### config.mk
export PLATFORM = asap7
export DESIGN_NAME = ofmap_wb
export DESIGN_NICKNAME = d
export VERILOG_FILES = /design/src/rtl/ofmap_wb_pkg.sv /design/src/rtl/sync_fifo.sv /design/src/rtl/ofmap_wb.sv
export SDC_FILE = /design/constraint.sdc
export NUM_CORES = 1
export LEC_CHECK = 0
export ABC_AREA = 1
export BUFFER_PORTS_ARGS = -buffer_cell BUFx2_ASAP7_75t_R
export CORE_AREA = 1 1 20.1 20.3
export CORNER = TC
export CTS_CLUSTER_DIAMETER = 30
export DETAILED_ROUTE_END_ITERATION = 6
export DIE_AREA = 0 0 21.1 21.3
export MAX_ROUTING_LAYER = M5
export PLACE_DENSITY_LB_ADDON = 0.3
export SLEW_MARGIN = 0
export SYNTH_ARGS = -nofsm -noshare
export SYNTH_HDL_FRONTEND = slang
export SYNTH_SLANG_ARGS = --single-unit
export TNS_END_PERCENT = 30
### constraint.sdc
# times in ps, capacitances in fF
create_clock -name ck -period 790 [get_ports ck]
set_input_delay 39.5 -clock ck [delete_from_list [all_inputs] [get_ports ck]]
set_output_delay 39.5 -clock ck [all_outputs]
set_load 0.5 [all_outputs]
### src/rtl/ofmap_wb_pkg.sv
// Shared types, widths and the per-lane requantizer for the ofmap writeback stage.
package ofmap_wb_pkg;
    localparam int LANES = 8;
    localparam int IW    = 16;
    localparam int OW    = 2;
    localparam int SAT   = (1 << OW) - 1;

    typedef enum logic [1:0] {IDLE, RUN, DRAIN} state_t;

    // Negative lanes clamp to zero, so the shift only ever sees non-negative values.
    function automatic logic [OW-1:0] requant(input logic signed [IW-1:0] v,
                                              input logic [3:0] sh);
        logic [IW-1:0] r;
        r = IW'(v) >> sh;
        if (v[IW-1])
            return '0;
        else if (r > IW'(SAT))
            return OW'(SAT);
        else
            return r[OW-1:0];
    endfunction
endpackage

### src/rtl/sync_fifo.sv
// Small power-of-two FIFO with synchronous clear; the caller guards push/pop against full/empty.
module sync_fifo #(
    parameter int W  = 16,
    parameter int D  = 4,
    parameter int PW = $clog2(D)
) (
    input  logic          ck,
    input  logic          rst,
    input  logic          clr,
    input  logic          push,
    input  logic          pop,
    input  logic [W-1:0]  din,
    output logic [W-1:0]  dout,
    output logic          full,
    output logic          empty,
    output logic [PW:0]   count
);
    logic [W-1:0]  mem [D];
    logic [PW-1:0] wr_ptr, rd_ptr;

    always_ff @(posedge ck) begin
        if (push)
            mem[wr_ptr] <= din;
    end

    always_ff @(posedge ck) begin
        if (rst || clr) begin
            wr_ptr <= '0;
            rd_ptr <= '0;
            count  <= '0;
        end else begin
            if (push) wr_ptr <= wr_ptr + 1'b1;
            if (pop)  rd_ptr <= rd_ptr + 1'b1;
            case ({push, pop})
                2'b10:   count <= count + 1'b1;
                2'b01:   count <= count - 1'b1;
                default: count <= count;
            endcase
        end
    end

    assign dout  = mem[rd_ptr];
    assign full  = (count == (PW+1)'(D));
    assign empty = (count == '0);
endmodule

### src/rtl/ofmap_wb.sv
// Requantizes 8-lane post-scale results to 2-bit activations, packs them and writes
// them to ofmap memory over a req/ack port with an auto-incrementing address.
module ofmap_wb
    import ofmap_wb_pkg::*;
#(
    parameter int DEPTH = 4,
    parameter int AW    = 10
) (
    input  logic                ck,
    input  logic                rst,
    input  logic                i_start,
    input  logic [AW-1:0]       i_base_addr,
    input  logic [3:0]          i_shift,
    input  logic                i_flush,
    input  logic                i_valid,
    input  logic [LANES*IW-1:0] i_data,
    output logic                o_mem_req,
    output logic [AW-1:0]       o_mem_addr,
    output logic [LANES*OW-1:0] o_mem_wdata,
    input  logic                i_mem_ack,
    output logic                o_busy,
    output logic                o_done,
    output logic                o_overflow
);
    localparam int PW = $clog2(DEPTH);

    state_t              state, state_n;
    logic [AW-1:0]       addr;
    logic [3:0]          shift;
    logic                pipe_vld;
    logic [LANES*OW-1:0] pipe_data, packed_w, head;
    logic                overflow, done;
    logic                full, empty, accept, push, pop, drop, drain_ok;
    logic [PW:0]         count;

    for (genvar g = 0; g < LANES; g++) begin : g_lane
        assign packed_w[(LANES-1-g)*OW +: OW] =
            requant($signed(i_data[(LANES-1-g)*IW +: IW]), shift);
    end

    assign accept = (state == RUN) && i_valid && !i_start;
    assign pop    = o_mem_req && i_mem_ack;
    // A full FIFO still takes the word when the head leaves in the same cycle.
    assign push   = pipe_vld && (!full || pop);
    assign drop   = pipe_vld && full && !pop;
    assign drain_ok = !pipe_vld && (empty || (count == (PW+1)'(1) && pop));

    sync_fifo #(.W(LANES*OW), .D(DEPTH)) u_fifo (
        .ck    (ck),
        .rst   (rst),
        .clr   (i_start),
        .push  (push),
        .pop   (pop),
        .din   (pipe_data),
        .dout  (head),
        .full  (full),
        .empty (empty),
        .count (count)
    );

    always_comb begin
        state_n = state;
        case (state)
            RUN:     if (i_flush)  state_n = DRAIN;
            DRAIN:   if (drain_ok) state_n = IDLE;
            default: state_n = state;
        endcase
        if (i_start)
            state_n = RUN;
    end

    always_ff @(posedge ck) begin
        if (rst) begin
            state     <= IDLE;
            addr      <= '0;
            shift     <= '0;
            pipe_vld  <= 1'b0;
            pipe_data <= '0;
            overflow  <= 1'b0;
            done      <= 1'b0;
        end else begin
            state <= state_n;
            done  <= (state == DRAIN) && (state_n == IDLE);
            if (i_start) begin
                addr     <= i_base_addr;
                shift    <= i_shift;
                pipe_vld <= 1'b0;
                overflow <= 1'b0;
            end else begin
                pipe_vld <= accept;
                if (accept) pipe_data <= packed_w;
                if (pop)    addr      <= addr + 1'b1;
                if (drop)   overflow  <= 1'b1;
            end
        end
    end

    assign o_mem_req   = !empty && (state != IDLE);
    assign o_mem_addr  = addr;
    assign o_mem_wdata = o_mem_req ? head : '0;
    assign o_busy      = (state != IDLE);
    assign o_done      = done;
    assign o_overflow  = overflow;
endmodule
==> results.cfg, run 1 <==
[clock_tree]
htree_levels = 3
cts_tree = done
clockBufferDepth = 2
cts_root_buffer = BUFx4
cts_made_buffers = 9
path_clk_slew_ps = 39
clk_latency_ps = 72
cts_sinks = 108

[timing]
slew_headroom_pct = 17.0
setup_viol = 0
finalSetupTns_ps = 0
period_needed_ps = 562
finalCritPeriodShare_pct = 71.1
worstMarginPinSlew_ps = 266
maxSlewViolCount = 0
fin_worst_skew_ps = 8.61
rsz0062_at_grt = false
finalHoldViolCount = 0
fmax_mhz = 1780
holdWs_ps = 3.19

[floorplanning]
dieArea_um2 = 449
initial_core_util_pct = 39.4
row_count = 71
die_h_um = 21.3
io_pins = 178
dieWidth_um = 21.1
coreArea_um2 = 365

[grt]
grt_pass1_wl_um = 5260
gr-total-overflow = 0
grt_pass1_vias = 10300
grt_start_max_net_pins = 154
track_usage_pct = 11.6

[route]
vias_per_cell = 6.92
routed-wl-m3_um = 1550
routed_wirelength_um = 3310
route.detailed.drc = 0
vias = 11100
ant_nets = 0
wl_m4_um = 206
dr.pass1.iters = 3
wl_per_cell_um = 2.06
drtIter0Drc = 173
wl_m2_um = 1440

[worst_setup_path]
startpoint_type = flop
endpoint_kind = flop
path_class = flop to flop
worstPathMaxFanout = 153
worst_r2r_path_depth = 11
required_ps = 844
cp.arrival_ps = 616

[logic_synthesis]
synth.cell_area_um2 = 144
synth.distinct_cells = 28
syn_inst = 1339
seq_area_frac_synth_pct = 21.9
ys_seq_elements = 108
yosysWarnings = 1
ys.flop_type = DFFHQNx1
async_reset_ff_share_pct = 0
avgSynthCellArea_um2 = 0.108
synth_nets = 1487

[placement]
io_buffers = 177
dp_hpwl_um = 2510
routabilityCongestion = 0.587

[power]
p_leak_nw = 131
peakVddDrop_v = 0.00106
power.density_mw_per_mm2 = 2810

[finish]
multiInputGateArea_um2 = 99.1
area_growth_pct = 9.85
drive_gt1_share_pct = 24.5
fin_nets = 1608
seq_area_um2 = 31.6
final_util_pct = 43.3
fillerInstances = 1995
antenna_cells = 0

[hold_path]
hold_path_depth = 4
hold_path_class = input pin to flop

[run]
cap_violations = 0

[run_status]
status = complete, no violations
[critical path, stage by stage, from the launching register on]
cell      delay [ps]
DFFHQNx3          78
BUFx3             61
BUFx10            87
NAND2x1           57
OAI21x1           26
OAI21x1           27
NOR2x1            20
NAND2x1           15
OAI21x1           12
NAND2x1           24
OAI21x1           14
AOI21x1           14
[cells by family after synthesis]
group	after synthesis	synth area share, %
simple gates	494	30.4
compound gates	511	38.3
buf+inv	225	9.31
flops	108	21.9
xor+xnor	1	0.111
[state kept, by name (all words and copies together), names as in the netlist, named ones only]
signal and flops:
u_fifo.mem 64, pipe_data 16, o_mem_addr 10, shift 4
u_fifo.count 3, state 2, u_fifo.rd_ptr 2, u_fifo.wr_ptr 2
o_done 1, o_overflow 1, pipe_vld 1
[cell type report]
cell class              count  share of cell area [%]
clock inverters             6                   0.461
repair buffers            201                    9.73
multi-input cells        1006                    62.6
flip-flops and latches    108                    20.0
inverters                 134                    3.73
well taps                 142                    2.62
clock buffers              10                   0.858
[timing repair]
item,CTS,global route
endpoints found under the hold margin,12,1
setup buffers,0,0
hold buffers,13,1
resized for setup,0,0
[metal layers]
metal | track usage (%) | part of all wire [%] | up-vias
M7 | - | 0 | -
M6 | - | 0 | 0
M5 | 2.04 | 3.4 | 0
M4 | 1.74 | 6.2 | 98
M3 | 17.4 | 47 | 461
M2 | 22.2 | 44 | 5928
M1 | - | - | 4627
[path summary, 6_finish.rpt]
kind                                 start                       endpoint  slack (ps)
max                  shift[0]$_SDFFE_PP0P_      pipe_data[1]$_SDFFE_PP0P_         228
min                         i_base_addr[6]     o_mem_addr[6]$_SDFFE_PP0P_           3
max reg2reg          shift[0]$_SDFFE_PP0P_      pipe_data[1]$_SDFFE_PP0P_         228
min reg2reg  u_fifo.rd_ptr[1]$_SDFFE_PP0P_  u_fifo.rd_ptr[1]$_SDFFE_PP0P_          67
[synth_stat cells, types with 8 or more instances]
cell type | instances | area, um^2
NAND2x1 | 200 | 17.5
AO21x1 | 172 | 15.0
BUFx6f | 9 | 1.31
DFFHQNx1 | 108 | 31.5
NOR2x1 | 190 | 16.6
AO22x1 | 8 | 1.05
OA211x2 | 15 | 1.75
AOI21x1 | 98 | 11.4
OAI21x1 | 150 | 17.5
OA21x2 | 34 | 3.47
BUFx3 | 14 | 1.22
BUFx2 | 67 | 4.88
AO21x2 | 10 | 1.02
AOI22x1 | 15 | 2.19
AND3x1 | 19 | 1.66
AND2x2 | 64 | 5.60
INVx1 | 133 | 5.82
[power breakdown]
part / switching [mW] / leakage (nW) / internal [mW]
registers: 0.00581 / 23.8 / 0.174
clock network: 0.0636 / 2.76 / 0.0392
logic: 0.0901 / 104 / 0.0710
total: 0.159 / 131 / 0.284
[cell usage in the layout (no fill, tap or decap), types with 3 or more instances in the layout]
| cell | instances |
|---|---|
| AND3x1 | 19 |
| NAND2x2 | 3 |
| DFFHQNx1 | 106 |
| INVx8 | 3 |
| BUFx2 | 191 |
| AO22x1 | 8 |
| OA21x2 | 34 |
| OR3x1 | 6 |
| INVx1 | 132 |
| BUFx3 | 6 |
| NAND2x1 | 200 |
| AND3x4 | 3 |
| AO21x1 | 172 |
| AOI211x1 | 7 |
| AND2x2 | 64 |
| NOR2x1 | 190 |
| AOI22x1 | 15 |
| AOI21x1 | 98 |
| BUFx4 | 9 |
| OR2x2 | 7 |
| OA211x2 | 15 |
| OAI21x1 | 150 |
| AO21x2 | 10 |
[through the flow]
step                      instances  total power, mW  setup slack (ps)  cell area [um^2]
final                          1607            0.444               228               158
after global routing           1607            0.459               247               158
after CTS                      1605            0.446               288               158
after detailed placement       1576            0.347               297               155
after global placement         1576            0.346               302               155
after floorplan                1339            0.320               482               144
Note: power is estimated with default switching activity, not from simulation.
==> run 2: changes to the inputs <==
==> constraint.sdc (replaced) <==
# times in ps, capacitances in fF
create_clock -name ck -period 466 [get_ports ck]
set_input_delay 23.3 -clock ck [delete_from_list [all_inputs] [get_ports ck]]
set_output_delay 23.3 -clock ck [all_outputs]
set_load 0.5 [all_outputs]
==> run 2 against run 1 <==
Net effect:
- the flow now finishes with violations (hold timing, slew limit)
- critical path depth decreased by 1
- final cell count up 2.2%
- register-to-register slack worse by 190 ps
- global-route usage up 0.11 points
- hold slack lost 4.0 ps
- core utilization up 0.88 points
- maximum frequency up 32%
- cell area is 2.0% higher
- routed wire length rose by 0.94%
- sequential power up 71%
- non-clock buffer count increased by 36
- largest cell class unchanged
==> results.cfg, run 2 (synthesized netlist as in run 1, its figures left out) <==
[run_status]
status = complete, but fails checks
violations = hold timing, slew limit

[clock_tree]
cts_root_buffer = BUFx4
cts_made_buffers = 9
path_clk_slew_ps = 42
cts_sinks = 108
clockBufferDepth = 2
cts_tree = done
cts.repair.resized = 0
clk_latency_ps = 74
htree_levels = 3

[floorplanning]
io_pins = 178
die_h_um = 21.3
dieWidth_um = 21.1
row_count = 71
coreArea_um2 = 365
initial_core_util_pct = 39.4
dieArea_um2 = 449

[worst_setup_path]
endpoint_kind = flop
crit_buf_inv = 1
cpMaxStageDelayCell = DFFHQNx3
required_ps = 524
cp.arrival_ps = 483
startpoint_type = flop
path_class = flop to flop
crit_chain = BUFx10, NAND2x1, OAI21x1, OAI21x1, NOR2x1, NAND2x1, OAI21x1, NAND2x1, OAI21x1, AOI21x1
slowest_delay_ps = 116
worstPathMaxFanout = 62
cpMostUsedCell = OAI21x1
worst_path_dominant_cell_family = flip-flops

[grt]
grt_start_max_net_pins = 115
gr-total-overflow = 0
grt_pass1_vias = 10500
track_usage_pct = 11.7
grt_pass1_wl_um = 5310

[finish]
largest_register = u_fifo.mem
final_common_cell = BUFx2
layoutNonFillerInstCount = 1643
fin_nets = 1644
largest_reg_flops = 64
antenna_cells = 0
area_growth_pct = 12.1
drive_gt1_share_pct = 26.3
final_cell_mix = BUFx2, NAND2x1, NOR2x1

[placement]
io_buffers = 177
dp_hpwl_um = 2590
dpl.cell_count = 1588
routabilityCongestion = 0.603

[timing]
fmax_mhz = 2350
setup_viol = 0
finalSetupTns_ps = 0
finalHoldViolCount = 2
period_needed_ps = 425
slew_headroom_pct = -0.0944
fin_worst_skew_ps = 8.60
maxSlewViolCount = 3
holdWs_ps = -0.811
rsz0062_at_grt = false
finalCritPeriodShare_pct = 91.1
worstMarginPinSlew_ps = 320

[power]
peakVddDrop_v = 0.00189
p_leak_nw = 133
power.density_mw_per_mm2 = 4630

[run]
cap_violations = 0

[route]
routed_wirelength_um = 3340
wl_per_cell_um = 2.03
route.detailed.drc = 0
vias = 11400
dr.pass1.iters = 4
drtIter0Drc = 106
vias_per_cell = 6.91
ant_nets = 0

[hold_path]
hold_path_class = input pin to flop
-- run 2: cell types whose count changed in the layout (fill, tap and decap cells not counted), sizes merged --
cell     before  now
CKINVDC       0    4
BUF         211  246
INV         140  137
-- run 2: final timing paths --
kind                               endpoint  cells after the start                     startpoint  slack (ps)
hold reg to reg                        flop                      2  u_fifo.rd_ptr[1]$_SDFFE_PP0P_          63
setup / recovery  pipe_data[4]$_SDFFE_PP0P_                     10          shift[0]$_SDFFE_PP0P_          41
hold / removal    pipe_data[5]$_SDFFE_PP0P_                      5                     i_data[47]        -0.8
setup reg to reg  pipe_data[4]$_SDFFE_PP0P_                     10          shift[0]$_SDFFE_PP0P_          41
-- run 2: layout make-up --
cell class,count,area [um^2]
fillers,2029,204
multi-input cells,1006,99.1
flip-flops and latches,108,31.6
repair buffers,237,17.9
inverters,134,5.90
well taps,142,4.14
clock inverters,7,1.82
clock buffers,9,0.919
-- run 2: per-layer routing --
| metal | share of wire (%) | track usage, % | up-vias | routed length [um] |
|---|---|---|---|---|
| M5 | 3.3 | 2.25 | 0 | 110 |
| M3 | 47 | 17.7 | 493 | 1570 |
| M2 | 43 | 22.2 | 6051 | 1440 |
| M1 | - | - | 4699 | - |
| M6 | 0 | - | 0 | 0 |
| M7 | 0 | - | - | 0 |
| M4 | 6.8 | 1.56 | 107 | 227 |
-- run 2: where the power goes --
part / switching [mW] / total, mW / internal, mW
Combinational: 0.151 / 0.274 / 0.123
Clock: 0.116 / 0.166 / 0.0497
Sequential: 0.0122 / 0.307 / 0.295
-- run 2: worst reg2reg max path, stage delays in order (launching register included) --
cell and delay (ps):
DFFHQNx3 116, BUFx10 55, NAND2x1 90, OAI21x1 24, OAI21x1 24, NOR2x1 26
NAND2x1 17, OAI21x1 12, NAND2x1 21, OAI21x1 14, AOI21x1 14
-- run 2: through the flow --
stage	utilization (%)	power, mW	area (um^2)	hold WS [ps]	setup WS (ps)
final	44.1	0.747	161	-0.811	41.3
after global routing	44.1	0.772	161	0.0348	33.0
after CTS	44.1	0.749	161	0.153	54.8
after detailed placement	42.6	0.587	156	46.5	66.4
after global placement	42.6	0.586	156	46.5	71.2
after floorplan	-	0.542	144	30.0	158
-- run 2: what timing repair did --
action | in CTS | in global routing
setup buffers | 0 | 0
hold buffers | 37 | 2
endpoints found under the hold margin | 30 | 2
==> run 3: changes to the inputs <==
--- a/config.mk
+++ b/config.mk
@@ -5,13 +5,13 @@
 export SDC_FILE = /design/constraint.sdc
 export NUM_CORES = 1
 export LEC_CHECK = 0
-export ABC_AREA = 1
 export BUFFER_PORTS_ARGS = -buffer_cell BUFx2_ASAP7_75t_R
-export CORE_AREA = 1 1 20.1 20.3
+export CORE_AREA = 1 1 17.3 17.5
 export CORNER = TC
 export CTS_CLUSTER_DIAMETER = 30
 export DETAILED_ROUTE_END_ITERATION = 6
-export DIE_AREA = 0 0 21.1 21.3
+export DIE_AREA = 0 0 18.3 18.5
+export HOLD_SLACK_MARGIN = 6.0
 export MAX_ROUTING_LAYER = M5
 export PLACE_DENSITY_LB_ADDON = 0.3
 export SLEW_MARGIN = 0
==> run 3 against run 2 <==
Net effect:
- the flow finishes with violations (slew limit, setup timing)
- sequential power is 2% higher
- maximum frequency is 17% lower
- cell area is 4.2% lower
- core utilization is 15 points higher
- sequential cell count stayed put
- combinational power is 6% lower
- routed wire length is 3.9% lower
- synthesized cell count is 12% lower
- highest routed layer unchanged
==> results.cfg, run 3 <==
[route]
vias = 11500
dr.pass1.iters = 4
vias_per_cell = 7.81
routed_wirelength_um = 3210
ant_nets = 0
route.detailed.drc = 0
drtIter0Drc = 343
wl_per_cell_um = 2.19

[worst_setup_path]
cp.arrival_ps = 568
worstPathMaxFanout = 166
path_class = flop to flop
slowest_delay_ps = 134
crit_chain = BUFx24, OA211x2, OA33x2, OA211x2, AND4x1, OAI22x1
required_ps = 521
startpoint_type = flop
cpMaxStageDelayCell = OA211x2
worst_path_dominant_cell_family = compound AO/OA/AOI/OAI gates
cpMostUsedCell = OA211x2
worst_r2r_path_depth = 6
crit_buf_inv = 1
endpoint_kind = flop
cp_num_cells = 6

[logic_synthesis]
synth_top_cells_by_area = DFFHQNx1, OA211x2, NAND2x1
async_reset_ff_share_pct = 0
synth_nets = 1326
yosys.area.top_type = DFFHQNx1
ys.flop_type = DFFHQNx1
synth_most_common_cell = NAND2x1
avgSynthCellArea_um2 = 0.117
synth.distinct_cells = 41
syn_inst = 1178
seq_area_frac_synth_pct = 22.9
ys_seq_elements = 108
synth_common_cells = NAND2x1, OA211x2, INVx1, DFFHQNx1, OA21x2
synth.cell_area_um2 = 137
yosysWarnings = 1
yosysTopAreaCellShare_pct = 22.9

[timing]
rsz0062_at_grt = false
fin_worst_skew_ps = 5.59
maxSlewViolCount = 98
finalCritPeriodShare_pct = 110
slew_headroom_pct = -27.7
finalHoldViolCount = 0
finalWorstSetupSlack_ps = -47.3
fmax_mhz = 1950
period_needed_ps = 513
setup_viol = 10
worstMarginPinSlew_ps = 409

[run]
cap_violations = 0

[floorplanning]
coreArea_um2 = 263
row_count = 60
initial_core_util_pct = 52.2
dieArea_um2 = 339
io_pins = 178
die_h_um = 18.5
dieWidth_um = 18.3

[clock_tree]
clockBufferDepth = 2
cts_setup_buffers = 0
cts_sinks = 108
cts.hold.buffers_added = 53
cts_root_buffer = BUFx4
cts_made_buffers = 9
path_clk_slew_ps = 34
clk_latency_ps = 70
cts.repair.resized = 0
htree_levels = 3
cts_tree = done

[finish]
final_common_cell = BUFx2
final_cell_mix = BUFx2, NAND2x1, OA211x2
layoutNonFillerInstCount = 1468
fin_nets = 1491
fillerInstances = 1428
largest_register = u_fifo.mem
largest_reg_flops = 64
antenna_cells = 0
drive_gt1_share_pct = 46.5
area_growth_pct = 12.4

[placement]
dp_hpwl_um = 2340
io_buffers = 177
routabilityCongestion = 0.607
dpl.cell_count = 1399
dp_slack_ps = 111

[power]
p_leak_nw = 134
peakVddDrop_v = 0.00264
p_total_mw = 0.749
power.density_mw_per_mm2 = 4850

[grt]
grt_start_max_net_pins = 167
gr-total-overflow = 0
grt_pass1_vias = 10300
grt_pass1_wl_um = 5070
track_usage_pct = 14.6

[hold_path]
hold_path_depth = 4
hold_path_class = input pin to flop

[run_status]
status = complete, but fails checks
violations = slew limit, setup timing
==> run 3: per-stage QoR <==
step	util [%]	cell area [um^2]	setup TNS (ps)	hold WS, ps
floorplan	-	137	0	39.1
global placement	56.2	148	0	52.3
detailed placement	56.2	148	0	53.2
CTS	58.7	154	0	11.5
global route	58.7	154	0	10.3
finish	58.7	154	-245	13.3
==> run 3: tightest hold or removal path, delay by kind of cell <==
kind,cells,cell delay (ps)
buffers and inverters,3,49
AOI/OAI and AO/OA,1,30
==> run 3: final timing paths <==
kind                                 to  slack [ps]                       start
max           pipe_data[6]$_SDFFE_PP0P_         -47       shift[0]$_SDFFE_PP0P_
min               shift[0]$_SDFFE_PP0P_          13                  i_shift[0]
max reg2reg   pipe_data[6]$_SDFFE_PP0P_         -47       shift[0]$_SDFFE_PP0P_
min reg2reg  u_fifo.mem[2][6]$_DFFE_PP_          52  u_fifo.mem[2][6]$_DFFE_PP_
==> run 3: power breakdown <==
part / internal [mW] / switching (mW) / total [mW]
logic: 0.137 / 0.120 / 0.257
registers: 0.296 / 0.0176 / 0.314
clock network: 0.0737 / 0.104 / 0.178
total: 0.507 / 0.242 / 0.749
==> run 3: cell families (layout without fill, tap and decap cells) <==
| logic type | after synthesis | after routing | synth area share, % |
|---|---|---|---|
| AOI/OAI and AO/OA | 463 | 463 | 41.8 |
| xor gates and xnor gates | 10 | 10 | 1.19 |
| DFF | 108 | 108 | 22.9 |
| buffers and inverters | 230 | 400 | 10.3 |
| and+or+nand+nor | 367 | 367 | 23.9 |
==> run 3: per-layer routing <==
| layer | routed length, um | global-route usage (%) | up-vias |
|---|---|---|---|
| M7 | 0 | - | - |
| M6 | 0 | - | 0 |
| M5 | 114 | 2.85 | 0 |
| M4 | 271 | 1.88 | 123 |
| M3 | 1560 | 22.8 | 684 |
| M2 | 1270 | 26.9 | 6117 |
| M1 | - | - | 4538 |
==> run 3: cell type report <==
cell class              instances  area (um^2)  area share [%]
flip-flops and latches        108         31.6            20.4
well taps                     120         3.50            2.27
clock buffers                  11         1.56            1.01
repair buffers                250         19.2            12.4
clock inverters                 5         1.01           0.651
multi-input cells             840         91.8            59.4
inverters                     134         5.89            3.81
